--- src/rtl/grant_queue_if.sv ---
// grant_queue_if: arbiter grant input plus valid/ready consumer handshake for grant_queue
interface grant_queue_if;
  logic [2:0] gnt;
  logic       out_valid;
  logic       out_ready;
  logic [1:0] out_id;
  modport slave (input gnt, out_ready, output out_valid, out_id);
  modport master (output gnt, out_ready, input out_valid, out_id);
endinterface

--- src/rtl/grant_queue.sv ---
// grant_queue: queues one-hot arbiter grants as requester IDs in a show-ahead FIFO with saturating counters and sticky error flags
module grant_queue #(
  parameter int DEPTH = 4,
  parameter int CNT_W = 8
) (
  input  logic                   clk,
  input  logic                   rst,
  grant_queue_if.slave           bus,
  output logic [$clog2(DEPTH):0] level,
  output logic                   full,
  output logic [CNT_W-1:0]       gnt_cnt0,
  output logic [CNT_W-1:0]       gnt_cnt1,
  output logic [CNT_W-1:0]       gnt_cnt2,
  output logic                   overflow,
  output logic                   onehot_err
);
  localparam int AW = $clog2(DEPTH);
  logic [AW-1:0]    rd_q, rd_d, wr_q, wr_d;
  logic [AW:0]      level_q, level_d;
  logic             full_q, full_d, valid_q, valid_d, ovf_q, ovf_d, err_q, err_d;
  logic [1:0]       id_q, id_d, gid;
  logic [1:0]       mem_q [DEPTH];
  logic [1:0]       mem_d [DEPTH];
  logic [CNT_W-1:0] cnt_q [3];
  logic [CNT_W-1:0] cnt_d [3];
  logic             good, push, pop;
  always_comb begin
    good    = $onehot(bus.gnt);
    gid     = {bus.gnt[2], bus.gnt[1]};
    pop     = valid_q && bus.out_ready;
    push    = good && (!full_q || pop);
    rd_d    = pop ? rd_q + 1'b1 : rd_q;
    wr_d    = push ? wr_q + 1'b1 : wr_q;
    level_d = level_q + (AW+1)'(push) - (AW+1)'(pop);
    full_d  = level_d == (AW+1)'(DEPTH);
    valid_d = level_d != '0;
    mem_d   = mem_q;
    if (push) mem_d[wr_q] = gid;
    id_d    = valid_d ? mem_d[rd_d] : id_q;
    ovf_d   = ovf_q || (good && full_q && !pop);
    err_d   = err_q || (bus.gnt != '0 && !good);
    for (int i = 0; i < 3; i++)
      cnt_d[i] = (good && bus.gnt[i] && !(&cnt_q[i])) ? cnt_q[i] + 1'b1 : cnt_q[i];
  end
  always_ff @(posedge clk) begin
    if (rst) begin
      rd_q    <= '0;
      wr_q    <= '0;
      level_q <= '0;
      full_q  <= 1'b0;
      valid_q <= 1'b0;
      id_q    <= '0;
      ovf_q   <= 1'b0;
      err_q   <= 1'b0;
      cnt_q   <= '{default: '0};
    end else begin
      rd_q    <= rd_d;
      wr_q    <= wr_d;
      level_q <= level_d;
      full_q  <= full_d;
      valid_q <= valid_d;
      id_q    <= id_d;
      ovf_q   <= ovf_d;
      err_q   <= err_d;
      cnt_q   <= cnt_d;
    end
  end
  always_ff @(posedge clk) mem_q <= mem_d;
  assign bus.out_valid = valid_q;
  assign bus.out_id    = id_q;
  assign level         = level_q;
  assign full          = full_q;
  assign gnt_cnt0      = cnt_q[0];
  assign gnt_cnt1      = cnt_q[1];
  assign gnt_cnt2      = cnt_q[2];
  assign overflow      = ovf_q;
  assign onehot_err    = err_q;
endmodule

--- src/flat_wrapper.sv ---
// flat-port wrapper written by rule: the top's interface ports become plain ports
module grant_queue_flat 
#(
  parameter int DEPTH = 4,
  parameter int CNT_W = 8
)
  (clk, rst, level, full, gnt_cnt0, gnt_cnt1, gnt_cnt2, overflow, onehot_err, bus_gnt, bus_out_ready, bus_out_valid, bus_out_id);
  grant_queue_if bus_i ();
  input  logic clk;
  input  logic rst;
  output logic [$clog2(DEPTH):0] level;
  output logic full;
  output logic [CNT_W-1:0] gnt_cnt0;
  output logic [CNT_W-1:0] gnt_cnt1;
  output logic [CNT_W-1:0] gnt_cnt2;
  output logic overflow;
  output logic onehot_err;
  input wire logic [$bits(bus_i.gnt)-1:0] bus_gnt;
  input wire logic [$bits(bus_i.out_ready)-1:0] bus_out_ready;
  output wire logic [$bits(bus_i.out_valid)-1:0] bus_out_valid;
  output wire logic [$bits(bus_i.out_id)-1:0] bus_out_id;
  assign bus_i.gnt = bus_gnt;
  assign bus_i.out_ready = bus_out_ready;
  assign bus_out_valid = bus_i.out_valid;
  assign bus_out_id = bus_i.out_id;
  grant_queue #(.DEPTH(DEPTH), .CNT_W(CNT_W)) u_core (.clk(clk), .rst(rst), .bus(bus_i), .level(level), .full(full), .gnt_cnt0(gnt_cnt0), .gnt_cnt1(gnt_cnt1), .gnt_cnt2(gnt_cnt2), .overflow(overflow), .onehot_err(onehot_err));
endmodule
--- config.mk ---
export PLATFORM = ihp-sg13g2
export DESIGN_NAME = grant_queue_flat
export DESIGN_NICKNAME = d
export VERILOG_FILES = /design/src/rtl/grant_queue_if.sv /design/src/rtl/grant_queue.sv /design/src/flat_wrapper.sv
export SDC_FILE = /design/constraint.sdc
export NUM_CORES = 1
export LEC_CHECK = 0
export ABC_CLOCK_PERIOD_IN_PS = 1100
export BUFFER_PORTS_ARGS = -buffer_cell sg13g2_buf_2
export CAP_MARGIN = 20
export CORE_ASPECT_RATIO = 1.1
export CORE_MARGIN = 20
export CORE_UTILIZATION = 30
export CTS_CLUSTER_SIZE = 7
export DETAILED_ROUTE_END_ITERATION = 10
export PLACE_DENSITY = 0.57
export RECOVER_POWER = 100
export SYNTH_ARGS = -nofsm -noshare
export SYNTH_HDL_FRONTEND = slang
export SYNTH_SLANG_ARGS = --single-unit
--- constraint.sdc ---
create_clock -name clk -period 1.1 [get_ports clk]
set_input_delay 0.055 -clock clk [delete_from_list [all_inputs] [get_ports clk]]
set_output_delay 0.055 -clock clk [all_outputs]
set_load 0.05 [all_outputs]
== Yosys cells after proc, flatten, opt, wreduce, memory -nomap -nowiden ==
Cells that the tools add are included.
Word-level totals
  flip-flop bits (word level): 45
  bits of input ports: 6
  output and inout port bits: 33
  word-level logic and storage cells: 65
Cells by class
  add/subtract/negate cells: 9
  $lt $le $gt $ge: 3
  eq/ne operators: 2
  multiplexer cells: 8
  bitwise operators: 2
  reduce and logical (&&, ||, !) cells: 26
Operators with widths (count)
  8-bit by 1-bit adder with 8-bit output, second input constant: 3
  8-bit AND reduction: 3
  1-bit logical AND: 12
  8-bit bitwise mux: 1
  2-bit two-way mux: 4
  8-bit two-way mux: 1
  3-bit >= comparator, second input constant: 2
  1-bit zero test: 6
  2-bit NOT with 3-bit output: 2
  3-bit nonzero test: 2
  2-bit by 1-bit adder with 2-bit output, second input constant: 2
  2-bit binary-select mux with 2-bit select: 1
  2-bit demux with 2-bit select: 1
  3-bit by 1-bit adder with 3-bit output: 1
  3-bit == test, second input constant: 1
  1-bit logical OR: 3
  3-bit by 1-bit < comparator with 1-bit output, second input constant: 1
  3-bit by 1-bit subtractor with 3-bit output: 1
  1-bit by 1-bit adder with 2-bit output: 1
  2-bit by 1-bit adder with 2-bit output: 1
  2-bit by 1-bit == test with 1-bit output, second input constant: 1

== Depth between registers and ports, before layout ==
Gate-level depths: netlist of run 1.
  depth after elaboration: 10
  depth in mapped cells: 10
  gate-level depth less buffers: 7

== Worst setup path before layout of run 1 ==
No wires, ideal clock.
  kind: register to register
  start: register u_core.valid_q, in the netlist u_core.bus.out_valid
  end: register u_core.id_q[0], in the netlist u_core.bus.out_id[0]
  library setup time: 124 ps
  data arrival time: 1222 ps
  required time: 976 ps
  path slack: -247 ps
  cell stages (with the launch flop): 9
  path buffers: 1
  clock period less this slack: 1347 ps
  cell sequence: dfrbpq_1 > nand2_1 > a21oi_1 > and2_1 > buf_1 > a22oi_1 > a221oi_1 > nor2b_1 > a21oi_1
On the way
  word-level cells in the longest chain between the ends: 7
  elaborated cells on any way between the ends: 12
  those cells by class: 2 x add/sub; 5 x mux; 1 x bitwise; 4 x reduce/logical
Ends and longest elaborated chain
  from (decl): RTL line grant_queue.sv:20  | logic full_q, full_d, valid_q, valid_d, ovf_q, ovf_d, err_q, err_d;
  from (signal assigned): RTL line grant_queue.sv:61  | valid_q <= valid_d;
  1-bit logical AND *: RTL line grant_queue.sv:30  | pop = valid_q && bus.out_ready;
  parallel branches: the longest is 6 deep, another holds 3-bit by 1-bit adder with 3-bit output
  to (signal assigned): RTL line grant_queue.sv:62  | id_q <= id_d;
  to (decl): RTL line grant_queue.sv:21  | logic [1:0] id_q, id_d, gid;
Mark *: on every way between the ends. The select of a mux whose other input is x is not followed.
A chain may end at the register's enable or synchronous reset.

== Worst setup path after layout of run 1 ==
Ends and elaborated chain as after synthesis.

==> results of run 1 <==
-- routing by layer --
layer   track usage (%)  vias to the layer above  wire length, um
Metal3             6.81                       43             3470
Metal4                0                        2              210
Metal1                -                     1157                -
Metal5                0                        -               18
Metal2             13.0                      914             4740
-- worst max-delay path by stage --
| stage | from | to | slack (ns) | cells past startpoint |
|---|---|---|---|---|
| after detailed placement | bus_gnt[0] | u_core.bus.out_id[0] | -0.13 | 9 |
| final | u_core.bus.out_valid | u_core.bus.out_id[0] | -0.02 | 8 |
| after CTS | u_core.bus.out_valid | u_core.bus.out_id[0] | -0.02 | 8 |
| after floorplan | bus_gnt[1] | u_core.bus.out_id[0] | -0.06 | 9 |
| after global placement | bus_gnt[0] | u_core.gnt_cnt2[4] | -0.09 | 10 |
| after global routing | u_core.bus.out_valid | u_core.bus.out_id[1] | -0.11 | 8 |
-- logic make-up after synthesis --
group	Yosys count
DFF	45
and+or+nand+nor	120
other	1
muxes	5
buffers and inverters	22
AOI/OAI and AO/OA	41
xor gates and xnor gates	26
-- registers in the layout, indices dropped and copies added (netlist names) --
| name | count |
|---|---|
| u_core.bus.out_id | 2 |
| u_core.bus.out_valid | 1 |
| u_core.full | 1 |
| u_core.gnt_cnt0 | 8 |
| u_core.gnt_cnt1 | 8 |
| u_core.gnt_cnt2 | 8 |
| u_core.level | 3 |
| u_core.mem_q | 8 |
| u_core.onehot_err | 1 |
| u_core.overflow | 1 |
| u_core.rd_q | 2 |
| u_core.wr_q | 2 |
-- synthesized netlist by cell type --
cell type  instances  area (um^2)
dfrbpq_1          45         2200
nor2_1            41          298
nand2_1           27          196
o21ai_1           19          172
xnor2_1           16          232
a21oi_1           12          109
inv_1             12         65.3
nand3_1           12          109
and2_1            11         99.8
xor2_1            10          145
a22oi_1            7         75.9
nor3_1             7         63.5
nand4_1            6         65.3
nor2b_1            6         54.4
buf_1              5         36.3
a221oi_1           3         43.5
mux2_1             3         54.4
and3_1             2         25.4
buf_4              2         29.0
inv_2              2         14.5
mux2_2             2         39.9
nand3b_1           2         25.4
nor2_2             2         21.8
and4_1             1         14.5
buf_16             1         45.4
nand2b_1           1         9.07
nor3_2             1         16.3
nor4_1             1         10.9
tiehi              1         7.26
-- through the flow --
step / hold WS [ns] / power [W] / setup TNS (ns)
2_1_floorplan: 0.184 / 0.00310 / -0.0978
3_3_place_gp: 0.248 / 0.00333 / -0.469
3_5_place_dp: 0.248 / 0.00335 / -0.870
4_1_cts: 0.114 / 0.00414 / -0.0265
5_1_grt: 0.112 / 0.00428 / -0.629
6_report: 0.128 / 0.00409 / -0.0413
-- cell type report --
cell class                      instances  share of cell area [%]
Clock inverter                          3                   0.298
Tie cell                               45                    5.97
Multi-Input combinational cell        192                    34.7
Sequential cell                        45                    40.8
Clock buffer                           13                    2.92
Inverter                               14                    1.49
Timing Repair Buffer                   98                    13.9
-- critical path, delay by kind of cell, from the launching register on --
family / cells / cell delay [ns]
buffers and inverters: 2 / 0.21
flip-flops: 1 / 0.19
AND/OR/NAND/NOR: 4 / 0.41
AO/OA/AOI/OAI: 2 / 0.20
-- power by group through the flow --
| stage | sequential [W] | combinational, W | clock [W] |
|---|---|---|---|
| finish | 0.00259 | 0.000769 | 0.000737 |
| global route | 0.00260 | 0.000846 | 0.000832 |
| CTS | 0.00259 | 0.000778 | 0.000774 |
| detailed placement | 0.00262 | 0.000735 | 0 |
| global placement | 0.00262 | 0.000718 | 0 |
| floorplan | 0.00270 | 0.000401 | 0 |
-- repair_timing --
action | in CTS | in global routing
endpoints found under the setup margin | 3 | 11
setup buffers | 9 | 2
pin swaps | 8 | 8
hold buffers | 1 | 0
resized for setup | 3 | 5
endpoints found under the hold margin | 1 | 0
==> results.cfg, run 1 <==
[outcome]
status = finished, violations left
violations = setup timing

[pwr]
leakagePower_nw = 527
p_clk_share_pct = 18.0
p_seq_share_pct = 63.2
ir_drop_mv = 6.40
p_per_area_nw_per_um2 = 748
pwr-share-comb_pct = 18.8
switching_share_pct = 23.2
switching_power_w = 0.000947
p_int_w = 0.00314

[timing]
setup_viol = 3
setup_slack_ns = -0.0212
hold_viol_final = 0
final.setup_skew_ns = 0.00507
slew_headroom_pct = 89.7
layout_min_cycle_time_ns = 1.12
max_freq_ghz = 0.892
worst_slew_pin_slew_ns = 0.258
slew_violations = 0
fanout_violations = 0
rsz0062_at_grt = yes
fin_crit_sh_pct = 102

[clock_network]
h-tree-depth = 3
clock_sinks = 45
cts_tree = done
cts_buffers = 9
cts-root-buf = buf_4
clk_latency_ns = 0.23
path_clk_slew_ns = 0.05
clockBufferDepth = 2

[hold_path]
min_path_cells = 3
hp-start = bus_gnt[1]
hp-class = in2reg
holdPathEnd = u_core.mem_q[2]

[setup_path]
cp_common_cell = buf_2
reg2reg_slack_ns = -0.02
end_kind = flop
critPathRequiredTime_ns = 1.22
crit_path_top_delay_cell = dfrbpq_2
crit_chain = buf_2 -> and2_2 -> nor3_2 -> nor2_1 -> a221oi_1 -> buf_2 -> nor2b_2 -> a21oi_1
critical_path_arrival_ns = 1.24
reg2reg_depth = 8
max_stage_delay_ns = 0.19
r2r_start = u_core.bus.out_valid
r2r_end = u_core.bus.out_id[0]
cp_max_fo = 5
critical_path_class = reg2reg
critPathLaunchType = flop

[cells_and_area]
seqCellArea_um2 = 2230
layout-drive-gt1-share_pct = 12.0
fin_cells = 410
nFillCells = 919
antennaDiodeCount = 0
post-route-util_pct = 39.8
finalNetCount = 411
multi_input_area_um2 = 1900
final_cell_area_um2 = 5470
syn_to_final_growth_pct = 27.7
final_common_cell = buf_1
layout_common_cells = buf_1, tiehi, nor2_1

[global_routing]
grt_start_max_net_pins = 9
overflow = 0
grt_pass1_wl_mm = 13.6
grt_antenna_before_repair = 0
grt_use_total_pct = 4.74
first_global_vias = 2144

[detailed_routing]
drc = 0
num_vias = 2116
routed_via_density = 5.16
first_pass_iters = 4
wire_per_inst_um = 20.6
drt_iter0_markers = 87
wl_mm = 8.43
ant_nets = 0

[floorplanning]
die_x_um = 154
placementRows = 32
boundaryPins = 39
initial_core_util_pct = 31.1
nWellTaps = 0
die_area_um2 = 25500
core_area_um2 = 13800
dieHeight_um = 165

[place]
io_buffers = 38
dp_cells = 384
gp_congestion = 0.499
place_area_um2 = 5280
dp_hpwl_mm = 6.58
place_ws_ns = -0.127

[synthesis]
seq_area_frac_synth_pct = 51.5
synthDistinctLibCells = 29
yosys_register_bits = 45
netlist_area_um2 = 4280
synth-simple-area-share_pct = 23.6
synth_comb_area_leader = simple AND/OR/NAND/NOR gates
synthCells = 260
synth_compound_area_share_pct = 9.35
synth_xor_area_share_pct = 8.81
synth_area_per_cell_um2 = 16.5
ys.warnings.count = 1
muxShareOfSynthArea_pct = 2.20

[run]
drv_cap = 0
Power figures use the tool's default switching activity.
==> inputs of run 2 (changes only) <==
--- a/config.mk
+++ b/config.mk
@@ -5,15 +5,15 @@
 export SDC_FILE = /design/constraint.sdc
 export NUM_CORES = 1
 export LEC_CHECK = 0
-export ABC_CLOCK_PERIOD_IN_PS = 1100
-export BUFFER_PORTS_ARGS = -buffer_cell sg13g2_buf_2
+export ABC_CLOCK_PERIOD_IN_PS = 1200
 export CAP_MARGIN = 20
 export CORE_ASPECT_RATIO = 1.1
 export CORE_MARGIN = 20
 export CORE_UTILIZATION = 30
 export CTS_CLUSTER_SIZE = 7
 export DETAILED_ROUTE_END_ITERATION = 10
-export PLACE_DENSITY = 0.57
+export DONT_BUFFER_PORTS = 1
+export PLACE_DENSITY = 0.52
 export RECOVER_POWER = 100
 export SYNTH_ARGS = -nofsm -noshare
 export SYNTH_HDL_FRONTEND = slang
==> constraint.sdc (replaced) <==
create_clock -name clk -period 1.2 [get_ports clk]
set_input_delay 0.06 -clock clk [delete_from_list [all_inputs] [get_ports clk]]
set_output_delay 0.06 -clock clk [all_outputs]
set_load 0.05 [all_outputs]
==> run 2 against run 1 <==
Net effect:
- the flow now finishes without violations
- critical path depth is the same
- design area shrank 5.7%
- sequential share of layout area grew 2.0 points
- clock skew is essentially flat
- cell count shrank 10%
- largest cell class unchanged
- hold slack lost 0.10 ns
- via count shrank 8.9%
- combinational power shrank 27%
==> results.cfg, run 2 (synthesis gave the netlist of run 1 again) <==
[timing]
slew_violations = 0
max_freq_ghz = 0.879
rsz0062_at_grt = yes
worst_slew_pin_slew_ns = 0.325
layout_min_cycle_time_ns = 1.14
fin_crit_sh_pct = 94.8
slew_headroom_pct = 87.0
setup_viol = 0
final.setup_skew_ns = 0.00538
hold_viol_final = 0
fanout_violations = 0

[detailed_routing]
first_pass_iters = 4
dr_wl_metal4_um = 73
num_vias = 1927
wl_metal2_mm = 4.38
drt_iter0_markers = 76
ant_nets = 0
highest_layer = Metal4
wl_mm = 8.13
route.metal3.wl_mm = 3.67
routed_via_density = 5.24
drc = 0
wire_per_inst_um = 22.1

[floorplanning]
nWellTaps = 0
boundaryPins = 39
dieHeight_um = 165
initial_core_util_pct = 31.1
core_area_um2 = 13800
placementRows = 32
die_x_um = 154
die_area_um2 = 25500

[hold_path]
hp-class = in2reg
min_path_cells = 3

[cells_and_area]
layout-drive-gt1-share_pct = 7.07
fin_cells = 368
layout_common_cells = buf_1, tiehi, dfrbpq_1
post-route-util_pct = 37.5
antennaDiodeCount = 0
final_cell_area_um2 = 5160
syn_to_final_growth_pct = 20.5
final_common_cell = buf_1
finalNetCount = 373

[clock_network]
clockBufferDepth = 2
clk_latency_ns = 0.24
clock_sinks = 45
cts_buffers = 9
cts-root-buf = buf_4
h-tree-depth = 3
cts_tree = done
path_clk_slew_ns = 0.05

[global_routing]
grt_use_total_pct = 4.41
grt_antenna_before_repair = 0
first_global_vias = 1923
grt_start_max_net_pins = 29
overflow = 0
grt_pass1_wl_mm = 12.2

[pwr]
power_w = 0.00359
ir_drop_mv = 7.16
p_per_area_nw_per_um2 = 695
leakagePower_nw = 548

[setup_path]
reg2reg_depth = 8
cp_top_family = simple AND/OR/NAND/NOR gates
worst-path-stages = 8
critPathLaunch = u_core.bus.out_valid
reg2reg_slack_ns = 0.06
r2r_end = u_core.bus.out_id[0]
critPathLaunchType = flop
r2r_start = u_core.bus.out_valid
cp_max_fo = 5
crit_end = u_core.bus.out_id[0]
critical_path_class = reg2reg
crit_path_top_delay_cell = dfrbpq_2
cp_num_buf_inv = 1
end_kind = flop
critical_path_arrival_ns = 1.26
critPathRequiredTime_ns = 1.32
max_stage_delay_ns = 0.20
crit_chain = nand2_2 -> xnor2_1 -> buf_1 -> nand4_1 -> o21ai_1 -> a221oi_1 -> nor2b_1 -> a21oi_1

[outcome]
status = completed

[place]
dp_cells = 341
gp_congestion = 0.496
dp_hpwl_mm = 6.09
io_buffers = 0
place_area_um2 = 4830

[run]
drv_cap = 0
[run 2: worst min path at each step]
stage | from | end | slack (ns)
after floorplan | bus_gnt[2] | u_core.mem_q[3] | 0.19
after detailed placement | rst | u_core.gnt_cnt1[7] | 0.13
final | bus_gnt[0] | u_core.onehot_err | 0.02
after global routing | bus_gnt[0] | u_core.onehot_err | 0.02
after CTS | bus_gnt[0] | u_core.onehot_err | 0.01
after global placement | rst | u_core.gnt_cnt1[7] | 0.13
[run 2: cell type report]
cell class | count | area [um^2]
multi-input combinational | 192 | 1890
sequential | 45 | 2210
clock inverter | 3 | 16.3
inverter | 14 | 79.8
clock buffer | 9 | 131
timing repair buffer | 60 | 508
fill | 921 | 8600
tie | 45 | 327
[run 2: metal layers]
metal / track usage [%] / vias to the layer above
Metal1: - / 1075
Metal2: 11.1 / 828
Metal3: 7.07 / 24
Metal4: 0 / 0
Metal5: 0 / -
[run 2: timing repair]
action,4_1_cts,5_1_grt
hold buffers,7,0
endpoints found under the hold margin,33,0
endpoints found under the setup margin,0,5
resized for setup,0,3
setup buffers,0,3
[run 2: power by group]
part           switching, W  internal (W)
combinational      0.000333      0.000230
clock              0.000342      0.000283
sequential         0.000127       0.00227
total              0.000803       0.00279
[run 2: through the flow]
| step | worst slack (ns) | hold slack (ns) | TNS [ns] |
|---|---|---|---|
| 2_1_floorplan | 0.00675 | 0.189 | 0 |
| 5_1_grt | -0.0195 | 0.0150 | -0.0195 |
| 3_3_place_gp | 0.0144 | 0.129 | 0 |
| 3_5_place_dp | -0.00639 | 0.129 | -0.00639 |
| 6_report | 0.0630 | 0.0243 | 0 |
| 4_1_cts | 0.00381 | 0.0136 | 0 |
[run 2: worst register-to-register path, stage by stage, from the launching register on]
cell      delay, ns
dfrbpq_2       0.20
nand2_2        0.09
xnor2_1        0.15
buf_1          0.14
nand4_1        0.13
o21ai_1        0.06
a221oi_1       0.09
nor2b_1        0.08
a21oi_1        0.07
==> inputs of run 3 (changes only) <==
--- a/config.mk
+++ b/config.mk
@@ -9,11 +9,10 @@
 export CAP_MARGIN = 20
 export CORE_ASPECT_RATIO = 1.1
 export CORE_MARGIN = 20
-export CORE_UTILIZATION = 30
-export CTS_CLUSTER_SIZE = 7
+export CORE_UTILIZATION = 25
 export DETAILED_ROUTE_END_ITERATION = 10
 export DONT_BUFFER_PORTS = 1
-export PLACE_DENSITY = 0.52
+export PLACE_DENSITY = 0.46
 export RECOVER_POWER = 100
 export SYNTH_ARGS = -nofsm -noshare
 export SYNTH_HDL_FRONTEND = slang
==> run 3 against run 2 <==
Net effect:
- hold slack got worse by 0.011 ns
- critical path depth unchanged
- highest routed layer unchanged
- count of clock-buffer cells in the layout unchanged
- clock power increased by 1%
- core utilization decreased by 5.9 points
- power increased by 0.98%
- non-clock buffer count increased by 9
- cell count increased by 2.4%
- design area increased by 0.74%
- clock skew about the same
- die area increased by 15%
- critical endpoint unchanged
- flip-flop and latch count unchanged
==> results.cfg, run 3 (synthesis gave the netlist of run 1 again) <==
[floorplanning]
initial_core_util_pct = 26.0
placementRows = 35
core_area_um2 = 16400
dieHeight_um = 177
nWellTaps = 0
die_x_um = 165
boundaryPins = 39
die_area_um2 = 29200

[timing]
hold_viol_final = 0
worst_slew_pin_slew_ns = 0.283
max_freq_ghz = 0.859
slew_violations = 0
rsz0062_at_grt = yes
fin_crit_sh_pct = 97.1
layout_min_cycle_time_ns = 1.16
fanout_violations = 0
setup_viol = 0
final.setup_skew_ns = 0.00492
slew_headroom_pct = 88.7

[detailed_routing]
drc = 0
first_pass_iters = 4
route.metal3.wl_mm = 3.60
dr_wl_metal4_um = 132
wl_metal2_mm = 4.61
num_vias = 1974
routed_via_density = 5.24
wl_mm = 8.34
ant_nets = 0
wire_per_inst_um = 22.1
drt_iter0_markers = 85

[global_routing]
grt_pass1_wl_mm = 12.5
grt_use_total_pct = 3.95
grt_antenna_before_repair = 0
use_metal3_pct = 6.44
first_global_vias = 1973
top_usage_layer = Metal2
gr-usage-metal2_pct = 9.71
grt_start_max_net_pins = 29
use_metal4_pct = 0
overflow = 0

[setup_path]
critPathRequiredTime_ns = 1.31
critical_path_arrival_ns = 1.27
critical_path_class = reg2reg
crit_path_top_delay_cell = dfrbpq_2
crit_chain = nand2_2 -> xnor2_1 -> buf_2 -> nor2_2 -> a22oi_1 -> a221oi_1 -> nor2b_1 -> a21oi_1
max_stage_delay_ns = 0.20
cp_max_fo = 7
critPathLaunchType = flop
reg2reg_depth = 8
end_kind = flop

[cells_and_area]
layout_common_cells = buf_1, tiehi, dfrbpq_1
finalNetCount = 382
syn_to_final_growth_pct = 21.4
antennaDiodeCount = 0
post-route-util_pct = 31.6
final_common_cell = buf_1
fin_cells = 377
layout-drive-gt1-share_pct = 6.63

[clock_network]
clock_sinks = 45
cts_buffers = 9
clockBufferDepth = 2
cts-root-buf = buf_4
clk_latency_ns = 0.24
path_clk_slew_ns = 0.05
h-tree-depth = 3
cts_tree = done

[pwr]
p_per_area_nw_per_um2 = 697
ir_drop_mv = 8.61
leakagePower_nw = 718

[place]
dp_hpwl_mm = 6.32
dp_cells = 347
io_buffers = 0
gp_congestion = 0.484

[hold_path]
hp-class = in2reg
min_path_cells = 3

[run]
drv_cap = 0

[outcome]
status = completed
## run 3: changes by cell type in the layout (fill, tap and decap cells not counted), sizes merged
| cell | delta |
|---|---|
| buf | +12 |
| dlygate4sd3 | -3 |
## run 3: worst paths after layout
kind / from / to / slack [ns]
hold / removal: bus_gnt[0] / u_core.gnt_cnt1[7] / 0.01
setup reg to reg: u_core.bus.out_valid / u_core.bus.out_id[0] / 0.04
setup / recovery: u_core.bus.out_valid / u_core.bus.out_id[0] / 0.04
hold reg to reg: u_core.mem_q[0] / u_core.mem_q[0] / 0.29
## run 3: area by class of cell
type                    instances  area [um^2]
fillers                      1102        11200
flip-flops and latches         45         2210
multi-input cells             192         1900
repair buffers                 69          544
tie cells                      45          327
clock buffers                   9          131
inverters                      14         79.8
clock inverters                 3         16.3
## run 3: per-layer routing
layer   part of all wire (%)  vias up
Metal1                     -     1097
Metal3                    43       43
Metal4                   1.6        0
Metal2                    55      834
Metal5                     0        -
## run 3: timing repair
item,CTS,global route
endpoints found under the hold margin,31,0
pin swaps,3,10
hold buffers,4,0
setup endpoints to repair,1,3
gates resized for setup,0,5
setup buffers,8,3
## run 3: power breakdown
part	switching [W]	total, W	internal, W
clock	0.000348	0.000632	0.000283
sequential	0.000132	0.00240	0.00227
combinational	0.000342	0.000588	0.000246
total	0.000822	0.00363	0.00280
## run 3: per-stage QoR
step                      hold slack (ns)  total power, W  cell area, um^2  setup WS (ns)  setup TNS [ns]
after global placement              0.130         0.00297             4880        0.00261               0
after detailed placement            0.130         0.00297             4880       0.000890               0
after CTS                         0.00724         0.00366             5150        0.00793               0
final                              0.0133         0.00363             5200         0.0354               0
after global routing              0.00618         0.00380             5200        -0.0400         -0.0699
after floorplan                     0.189         0.00283             4610        0.00675               0
## run 3: critical path, delay by kind of cell, from the launching register on
| kind | cells | cell delay [ns] |
|---|---|---|
| flip-flops | 1 | 0.20 |
| AO/OA/AOI/OAI | 3 | 0.33 |
| AND/OR/NAND/NOR | 3 | 0.21 |
| buffers and inverters | 1 | 0.14 |
| XOR/XNOR | 1 | 0.16 |
